$ cat src/rtl/fetch_stage.sv
// fetch_stage: instruction-fetch front end; PC generation, ROM addressing, instruction register, jump bubble
// ports: clk, reset (async active-low); stall holds pc/ir; jump_req/jump_addr redirect fetch when ir_valid;
//        rom_data in (1-cycle ROM); rom_addr = next pc; pc, ir, ir_pc, ir_valid, flush_pipeline, prev_flush out
module fetch_stage #(
  parameter int PC_WIDTH = 8,
  parameter int IR_WIDTH = 8,
  parameter logic [PC_WIDTH-1:0] RESET_VECTOR = '0
) (
  input  logic                clk,
  input  logic                reset,
  input  logic                stall,
  input  logic                jump_req,
  input  logic [PC_WIDTH-1:0] jump_addr,
  input  logic [IR_WIDTH-1:0] rom_data,
  output logic [PC_WIDTH-1:0] rom_addr,
  output logic [PC_WIDTH-1:0] pc,
  output logic [IR_WIDTH-1:0] ir,
  output logic [PC_WIDTH-1:0] ir_pc,
  output logic                ir_valid,
  output logic                flush_pipeline,
  output logic                prev_flush
);
  logic rom_valid;
  logic jump_taken;
  always_comb begin
    jump_taken = jump_req & ir_valid;
    rom_addr = jump_taken ? jump_addr : (stall || !rom_valid) ? pc : pc + PC_WIDTH'(1);
  end
  always_ff @(posedge clk or negedge reset)
    if (!reset) begin
      pc <= RESET_VECTOR;
      rom_valid <= 1'b0;
      ir <= '0;
      ir_pc <= '0;
      ir_valid <= 1'b0;
      flush_pipeline <= 1'b0;
      prev_flush <= 1'b0;
    end else begin
      pc <= rom_addr;
      rom_valid <= 1'b1;
      prev_flush <= flush_pipeline;
      flush_pipeline <= jump_taken;
      if (jump_taken) begin
        ir <= '0;
        ir_valid <= 1'b0;
      end else if (!stall) begin
        ir <= rom_data;
        ir_pc <= pc;
        ir_valid <= rom_valid;
      end
    end
endmodule

$ cat config.mk
export PLATFORM = asap7
export DESIGN_NAME = fetch_stage
export DESIGN_NICKNAME = d
export VERILOG_FILES = /design/src/rtl/fetch_stage.sv
export SDC_FILE = /design/constraint.sdc
export NUM_CORES = 1
export LEC_CHECK = 0
export BUFFER_PORTS_ARGS = -buffer_cell BUFx3_ASAP7_75t_R
export CORE_ASPECT_RATIO = 0.75
export CORE_MARGIN = 1
export CORE_UTILIZATION = 30
export CORNER = TC
export CTS_CLUSTER_DIAMETER = 5
export DETAILED_ROUTE_END_ITERATION = 12
export GPL_TIMING_DRIVEN = 0
export SETUP_SLACK_MARGIN = 15.0
export SKIP_CTS_REPAIR_TIMING = 1
export SYNTH_ARGS = -nofsm -noshare
export SYNTH_HDL_FRONTEND = slang
export SYNTH_SLANG_ARGS = --single-unit
$ cat constraint.sdc
# times in ps, capacitances in fF
create_clock -name clk -period 250 [get_ports clk]
set_clock_uncertainty 10 [all_clocks]
set_input_delay 0 -clock clk [delete_from_list [all_inputs] [get_ports clk]]
set_output_delay 0 -clock clk [all_outputs]
set_load 0.5 [all_outputs]
== Word-level counts from Yosys, hierarchy flattened ==
Index checks and enable logic that the tools add are counted.
Widths: inputs -> output; s select.

* Bitwise logic cells: 3
* Reductions and logical operators: 3
* Eq/ne operators: 1
* Mux-type cells: 6
* Add/sub/neg operators: 1

{| class="wikitable"
|+ Operators by type and width
! operator !! number
|-
| $mux 8 || 4
|-
| $add 8x1->8 const B || 1
|-
| $mux 1 || 2
|-
| $ne 2x1->1 const B || 1
|-
| $not 1->1 || 2
|-
| $reduce_and 2->1 || 1
|-
| $and 1x1->1 || 1
|-
| $logic_not 1->1 || 1
|-
| $logic_or 1x1->1 || 1
|}

* Output and inout bits: 35
* Bits in registers: 28
* Logic and storage cells: 21
* Bits of input ports: 20

== Depth between registers and ports, before layout ==
Gate-level depths: netlist of the first run.

* Depth after elaboration: 4
* Gate-level depth with buffers: 6
* Mapped depth without buffers: 5

== Worst setup path after synthesis of the first run ==
OpenSTA, ideal clock, no wires.

* Kind: reg2reg
* From: reg pc[0]
* To: reg pc[4]
* Stages on the path, launching flop included: 6
* Setup time: 19.6 ps
* Arrival: 212.1 ps
* Slack: 8.2 ps
* Cell sequence: DFFASRHQNx1 OR4x1 BUFx6f OR3x1 XNOR2x1 AO21x2

* Longest elaborated chain between the ends: 3

{| class="wikitable"
|+ RTL lines
! item !! RTL line !! source
|-
| from (decl) || 16 || <nowiki>output logic [PC_WIDTH-1:0] pc,</nowiki>
|-
| from (signal assigned) || 39 || <nowiki>pc <= rom_addr;</nowiki>
|-
| $add 8x1->8 || 27 || <nowiki>rom_addr = jump_taken ? jump_addr : (stall || !rom_valid) ? pc : pc + PC_WIDTH'(1);</nowiki>
|-
| $mux 8 (2 in series) || 27 ||
|-
| net rom_addr[4] || 15 || <nowiki>output logic [PC_WIDTH-1:0] rom_addr,</nowiki>
|}

The timed path passes the listed nets, and every way through them passes these cells.
A chain may end at the register's enable or synchronous reset.

== Worst setup path after layout of the first run ==
* From: reg pc[1]
* To: out rom_addr[4]

* Longest elaborated chain between the ends: 3

{| class="wikitable"
|+ RTL lines
! item !! RTL line
|-
| $add 8x1->8 || 27
|-
| $mux 8 (2 in series) || 27
|-
| to (decl) || 15
|}

No other way between the ends.

==> flow_metrics.tcl, run 1 <==
set metrics [dict create \
    syn_to_final_growth_pct 62.4 \
    grt_start_max_net_pins 29 \
    crit_type "reg -> out" \
    worst_pin_slew_ps 124 \
    cts.clk_slew.worst_paths_ps 46 \
    via_per_inst 5.10 \
    dp_hpwl_microns 329 \
    seqPwrFrac 0.414 \
    drc 0 \
    syn_area_sq_um 19.9 \
    num_antenna_cells 0 \
    cts_tree "built" \
    ant_nets 0 \
    layout_commonest_cell "BUFx3" \
    fin_crit_sh 1.28 \
    num_vias 1715 \
    hold_viol_final 0 \
    fp.dieW_microns 11.4 \
    dp_slack_ps -10.8 \
    maxCapViolations 0 \
    critPathRequiredTime_ps 240 \
    io_pins 55 \
    peakVddDrop_uv 4050 \
    grt_remaining_overflow 0 \
    seq_area_frac_synth 0.533 \
    crit_slowest_cell "DFFASRHQNx1" \
    port-buffer-count 54 \
    p_int_uw 278 \
    worstPathArrival_ps 309 \
    p_total_uw 409 \
    powerDensity_nw_per_um2 12700 \
    clk_latency_ps 52 \
    rows 25 \
    p_clk_frac 0.124 \
    final_cell_mix "BUFx3 (65), BUFx2 (59), TIEHIx1 (29)" \
    slew_violations 0 \
    initial_core_util 0.316 \
    wl_m3_microns 209 \
    worst_slack_ps -69.1 \
    p_switching_uw 131 \
    first_pass_iters 2 \
    nNetsFinal 308 \
    fmax_mhz 3130 \
    power_frac_comb 0.462 \
    slowest_delay_ps 82 \
    coreArea_sq_um 63.1 \
    grt_pass1_wl_microns 688 \
    crit_path_end_kind "output pin" \
    grt_pass1_vias 1380 \
    synth_cell_type_count 23 \
    switching_share 0.321 \
    synthCells 138 \
    cts-root-buf "BUFx2" \
    rsz0062_at_grt "yes" \
    crit_chain "OR4x1 > BUFx6f > OR3x1 > XNOR2x1 > AO21x2 > BUFx3" \
    wl_m4_microns 47 \
    die_area_sq_um 103 \
    status "finished, violations left" \
    routed_wl_microns 469 \
    failed_checks "negative setup slack" \
    htreeDepth 1 \
    cp-start-kind "register" \
    setup_viol 11 \
    clkSinkCount 28 \
    cts_buffers 3 \
    ys_ff_latch 28 \
    gp_congestion 0.523 \
    die_y_microns 9.05 \
    relSlewSlack 0.613 \
    post_drt_wl_per_cell_microns 1.40 \
    m2Wirelength_microns 194 \
    leakagePower_uw 0.0242 \
    ff2ff_setup_slack_ps -4 \
    yosysWarnings 1 \
    drive_above_1_share 0.566 \
    drtIter0Drc 27 \
    min_period_ps 319 \
    cp_max_fo 8 \
    cts_max_path_buffers 2 \
    grt_usage 0.0532 \
    hold_path.class "in -> reg" \
    syn-mean-instance-area_sq_um 0.144 \
]
[critical path, delay by kind of cell, from the launching register on]
| family | cells | cell delay [ps] |
|---|---|---|
| AO/OA/AOI/OAI | 1 | 26 |
| XOR/XNOR | 1 | 25 |
| buffers and inverters | 2 | 40 |
| flip-flops | 1 | 82 |
| AND/OR/NAND/NOR | 2 | 83 |
[through the flow]
stage          area [sq um]  hold WS [ps]  setup TNS (ps)  utilization  instances
5_1_grt                32.3         0.657            -501        0.513        336
3_5_place_dp           27.3          4.19           -41.5        0.433        270
2_1_floorplan          21.1         -31.2               0            -        166
3_3_place_gp           27.3          3.59           -43.5        0.433        270
4_1_cts                27.5         -61.4            -504        0.437        273
6_report               32.3          2.15            -386        0.513        336
[flip-flops by register name, summed over array words and instances, names as in the netlist]
| register | flops |
|---|---|
| ir_valid | 1 |
| ir | 8 |
| pc | 8 |
| flush_pipeline | 1 |
| prev_flush | 1 |
| ir_pc | 8 |
| rom_valid | 1 |
[cell usage after synthesis]
library cell  instances  area share
BUFx3                 1      0.0044
OR4x1                 2       0.010
OA211x2               2       0.012
OR3x1                 4       0.018
AND3x1                7       0.031
NAND2x2               1      0.0073
TIEHIx1               1      0.0022
INVx1                28       0.062
XNOR2x2               1      0.0081
OA21x2                9       0.046
BUFx6f                1      0.0073
AO21x1               11       0.048
BUFx2                 4       0.015
XNOR2x1               2       0.018
INVx2                 1      0.0029
NAND2x1               2      0.0088
DFFASRHQNx1          28        0.53
AND2x2               15       0.066
OR2x4                 1      0.0059
OAI21x1               4       0.023
OR2x2                 1      0.0044
AOI21x1               8       0.047
AO21x2                4       0.021
[layout make-up]
type,instances,area [sq um]
tie,29,1.27
clock buffer,3,0.219
sequential,28,10.6
fill,379,30.7
multi-input combinational,74,7.44
timing repair buffer,117,9.48
tap,50,1.46
inverter,29,1.30
buffer,6,0.554
[cells by family after synthesis]
family / after synthesis / share of synthesized area
and+or+nand+nor: 33 / 0.151
AOI/OAI and AO/OA: 38 / 0.197
DFF: 28 / 0.533
other: 1 / 0.00220
xor gates and xnor gates: 3 / 0.0256
buffers and inverters: 35 / 0.0908
[power groups by stage]
stage	combinational (uW)	clock, uW	sequential, uW
3_3_place_gp	158	0	176
4_1_cts	159	52.5	172
5_1_grt	200	54.6	172
6_report	189	50.6	169
3_5_place_dp	158	0	176
2_1_floorplan	84.8	0	172
[layer usage]
metal	part of all wire	global-route usage
M7	0	0
M6	0	0
M5	0.036	0.0173
M4	0.10	0.0322
M3	0.45	0.0868
M2	0.41	0.126
[final timing paths]
path | start | to | depth (start not counted)
worst min-delay path | jump_addr[0] | pc[0] | 5
worst max-delay path | pc[1] | rom_addr[4] | 6
max in group asynchronous | reset | ir_pc[5] | 5
min in group asynchronous | reset | ir[5] | 5
worst max register to register | pc[1] | pc[4] | 5
worst min register to register | flush_pipeline | prev_flush | 1
Power figures use the tool's default switching activity.
==> run 2, diff against run 1 <==
--- a/config.mk
+++ b/config.mk
@@ -12,7 +12,6 @@
 export CORNER = TC
 export CTS_CLUSTER_DIAMETER = 5
 export DETAILED_ROUTE_END_ITERATION = 12
-export GPL_TIMING_DRIVEN = 0
 export SETUP_SLACK_MARGIN = 15.0
 export SKIP_CTS_REPAIR_TIMING = 1
 export SYNTH_ARGS = -nofsm -noshare
==> flow_metrics.tcl, run 2 (synthesis results as in run 1) <==
set metrics [dict create \
    worstPathArrival_ps 289 \
    leakagePower_uw 0.0247 \
    failed_checks "negative setup slack" \
    final_cell_mix "BUFx3 (67), BUFx2 (63), TIEHIx1 (29)" \
    grt_usage 0.0531 \
    hold_viol_final 0 \
    clkSinkCount 28 \
    grt_remaining_overflow 0 \
    worst_pin_slew_ps 127 \
    layout_commonest_cell "BUFx3" \
    num_vias 1744 \
    r2r_cells 5 \
    cp-start-kind "register" \
    crit_type "reg -> out" \
    fmax_mhz 3340 \
    first_pass_iters 3 \
    critPathRequiredTime_ps 240 \
    grt_start_max_net_pins 29 \
    timing.rr.start "pc[0]" \
    m2Wirelength_microns 193 \
    gp_congestion 0.495 \
    num_antenna_cells 0 \
    wl_m3_microns 203 \
    fin_crit_sh 1.20 \
    min_period_ps 299 \
    fin_hold_ws_ps 2.09 \
    maxCapViolations 0 \
    finalSetupTns_ps -297 \
    drive_above_1_share 0.579 \
    port-buffer-count 54 \
    crit_family "simple AND/OR/NAND/NOR gates" \
    routed_wl_microns 475 \
    cts_tree "built" \
    die_area_sq_um 103 \
    nNetsFinal 313 \
    min_to "ir[0]" \
    hold_path.class "in -> reg" \
    cts_buffers 3 \
    min_from "rom_data[0]" \
    crit_buf_inv 1 \
    peakVddDrop_uv 3480 \
    powerDensity_nw_per_um2 13100 \
    io_pins 55 \
    status "finished, violations left" \
    holdPathStages 4 \
    largestRegisters "ir: 8 flops, ir_pc: 8 flops, pc: 8 flops" \
    post-route-util 0.521 \
    drc 0 \
    fp.dieW_microns 11.4 \
    setup_viol 8 \
    crit_path_end_kind "output pin" \
    die_y_microns 9.05 \
    ff2ff_setup_slack_ps 12 \
    relSlewSlack 0.604 \
    crit_chain "OR4x2 > OR3x1 > XNOR2x1 > AO21x2 > BUFx3" \
    grt_pass1_wl_microns 690 \
    r2r-end "pc[5]" \
    crit_slowest_cell "DFFASRHQNx1" \
    slowest_delay_ps 71 \
    cts-root-buf "BUFx2" \
    rsz0062_at_grt "yes" \
    wl_m4_microns 55 \
    htreeDepth 1 \
    p_total_uw 429 \
    cts_max_path_buffers 2 \
    fillers 388 \
    syn_to_final_growth_pct 65.1 \
    worst_slack_ps -49.1 \
    cp_max_fo 6 \
    dp_hpwl_microns 347 \
    grt_pass1_vias 1425 \
    coreArea_sq_um 63.1 \
    dp_slack_ps 11.0 \
    drtIter0Drc 8 \
    clk_latency_ps 52 \
    cts.clk_slew.worst_paths_ps 46 \
    via_per_inst 5.10 \
    slew_violations 0 \
    rows 25 \
    initial_core_util 0.316 \
    ant_nets 0 \
    post_drt_wl_per_cell_microns 1.39 \
]
-- run 2: changes by cell type in the layout (fill, tap and decap cells not counted), sizes merged --
| cell | previous run | this run |
|---|---|---|
| BUF | 126 | 132 |
-- run 2: cell type report --
class	instances	area [sq um]	share of cell area
Sequential cell	28	10.6	0.323
Timing Repair Buffer	128	10.4	0.316
Multi-Input combinational cell	74	7.45	0.227
Tap cell	50	1.46	0.0444
Inverter	29	1.30	0.0395
Tie cell	29	1.27	0.0386
Clock buffer	4	0.394	0.0120
-- run 2: report_power, final --
| group | total [uW] | leakage [uW] | internal (uW) | switching (uW) |
|---|---|---|---|---|
| sequential | 161 | 0.00488 | 146 | 15.4 |
| clock | 64.8 | 0.000443 | 25.9 | 38.9 |
| combinational | 203 | 0.0194 | 123 | 79.8 |
| total | 429 | 0.0247 | 295 | 134 |
-- run 2: worst max-delay path by stage --
stage          start          end  cells after the start
2_1_floorplan  pc[0]        pc[7]                      5
3_3_place_gp   pc[1]  rom_addr[4]                      5
3_5_place_dp   pc[1]        pc[3]                      5
4_1_cts        pc[1]  rom_addr[7]                      5
5_1_grt        pc[1]  rom_addr[4]                      5
6_report       pc[0]  rom_addr[7]                      5
-- run 2: layer usage --
layer,vias up,share of wire,GRT usage
M1,707,-,-
M2,915,0.41,0.124
M3,98,0.43,0.0874
M4,24,0.12,0.0368
M5,0,0.046,0.0131
M6,0,0,0
M7,-,0,0
-- run 2: through the flow --
step | area (sq um) | std cells
global placement | 27.7 | 275
CTS | 28.1 | 279
detailed placement | 27.7 | 275
floorplan | 21.1 | 166
finish | 32.9 | 342
global route | 32.9 | 342
-- run 2: worst register-to-register path, stage delays in order (launching register included) --
cell and delay (ps):
DFFASRHQNx1 71, OR4x2 58, BUFx3 28, OAI21x1 13, AO21x1 20, OA21x2 24
==> run 3, diff against run 2 <==
--- a/config.mk
+++ b/config.mk
@@ -12,6 +12,7 @@
 export CORNER = TC
 export CTS_CLUSTER_DIAMETER = 5
 export DETAILED_ROUTE_END_ITERATION = 12
+export RECOVER_POWER = 100
 export SETUP_SLACK_MARGIN = 15.0
 export SKIP_CTS_REPAIR_TIMING = 1
 export SYNTH_ARGS = -nofsm -noshare
==> constraint.sdc (replaced) <==
# times in ps, capacitances in fF
create_clock -name clk -period 250 [get_ports clk]
set_clock_uncertainty 10 [all_clocks]
set_input_delay 0 -clock clk [delete_from_list [all_inputs] [get_ports clk]]
set_output_delay 0 -clock clk [all_outputs]
set_load 1 [all_outputs]
==> flow_metrics.tcl, run 3 (synthesis results as in run 1) <==
set metrics [dict create \
    status "finished, violations left" \
    failed_checks "negative setup slack" \
    crit_path_end_kind "output pin" \
    num_antenna_cells 0 \
    cts_tree "built" \
    grt_pass1_wl_microns 725 \
    crit_type "reg -> out" \
    final_cells 341 \
    routed_wl_microns 490 \
    initial_core_util 0.316 \
    grt_usage 0.0556 \
    worst_slack_ps -47.4 \
    hold_path.class "in -> reg" \
    first_pass_iters 3 \
    finalSetupTns_ps -300 \
    crit_slowest_cell "DFFASRHQNx1" \
    worstPathArrival_ps 287 \
    cts_buffers 3 \
    rows 25 \
    dp_slack_ps 12.3 \
    htreeDepth 1 \
    cp-start-kind "register" \
    fmax_mhz 3360 \
    fp.dieW_microns 11.4 \
    ant_nets 0 \
    powerDensity_nw_per_um2 12900 \
    grt_remaining_overflow 0 \
    clk_latency_ps 51 \
    cp_max_fo 6 \
    slowest_delay_ps 69 \
    nNetsFinal 313 \
    gp_congestion 0.518 \
    cts_max_path_buffers 2 \
    port-buffer-count 54 \
    grt_start_max_net_pins 29 \
    syn_to_final_growth_pct 62.5 \
    drtIter0Drc 45 \
    via_per_inst 5.11 \
    num_vias 1743 \
    cts.clk_slew.worst_paths_ps 45 \
    critPathRequiredTime_ps 240 \
    drive_above_1_share 0.574 \
    leakagePower_uw 0.0235 \
    relSlewSlack 0.612 \
    maxCapViolations 0 \
    post_drt_wl_per_cell_microns 1.44 \
    largestRegisters "ir: 8 flops, ir_pc: 8 flops, pc: 8 flops" \
    layout_commonest_cell "BUFx2" \
    worst_pin_slew_ps 124 \
    clkSinkCount 28 \
    slew_violations 0 \
    coreArea_sq_um 63.1 \
    cts-root-buf "BUFx2" \
    fin_crit_sh 1.19 \
    peakVddDrop_uv 3490 \
    crit_chain "OR4x1 > OR3x1 > XNOR2x1 > AO21x2 > BUFx3" \
    setup_viol 8 \
    rsz0062_at_grt "yes" \
    dp_hpwl_microns 351 \
    hold_viol_final 0 \
    min_period_ps 297 \
    drc 0 \
    dp.cells 275 \
    die_y_microns 9.05 \
    final_cell_mix "BUFx2 (86), BUFx3 (44), TIEHIx1 (29)" \
    io_pins 55 \
    grt_pass1_vias 1479 \
    die_area_sq_um 103 \
]
[run 3: metrics by stage]
step	hold WS, ps	power (uW)	area (sq um)	util
after CTS	-62.0	403	28.0	0.443
after global routing	2.08	434	32.3	0.513
after floorplan	-31.2	265	21.1	-
final	3.72	416	32.3	0.513
after detailed placement	3.63	355	27.7	0.440
after global placement	3.49	354	27.7	0.440
[run 3: area by class of cell]
cell class,count,area (sq um)
flip-flops and latches,28,10.6
inverters,29,1.30
well taps,50,1.46
tie cells,29,1.27
multi-input cells,74,7.44
clock buffers,3,0.219
repair buffers,128,10.0
fillers,366,30.7
[run 3: power by group]
group | leakage, uW | switching [uW] | internal [uW]
combinational | 0.0184 | 87.5 | 117
sequential | 0.00488 | 15.2 | 146
clock | 0.000205 | 37.6 | 12.7
[run 3: critical path: cells and delay by family (launching register included)]
kind | cells | cell delay [ps]
AND/OR/NAND/NOR | 2 | 98
flip-flops | 1 | 69
AO/OA/AOI/OAI | 1 | 26
XOR/XNOR | 1 | 24
buffers and inverters | 1 | 19
[run 3: final timing paths]
check,cells after the start,slack (ps),start,endpoint
worst max-delay path,5,-47,pc[1],rom_addr[4]
worst min-delay path,4,4,rom_data[0],ir[0]
worst max register to register,5,3,pc[1],pc[4]
worst min register to register,1,40,flush_pipeline,prev_flush
max in group asynchronous,5,186,reset,pc[0]
min in group asynchronous,5,12,reset,ir[4]
[run 3: per-layer routing]
| layer | GRT usage | vias up | wire, microns |
|---|---|---|---|
| M1 | - | 706 | - |
| M2 | 0.129 | 915 | 200 |
| M3 | 0.0949 | 94 | 226 |
| M4 | 0.0349 | 28 | 51 |
| M5 | 0.0135 | 0 | 12 |
| M6 | 0 | 0 | 0 |
| M7 | 0 | - | 0 |
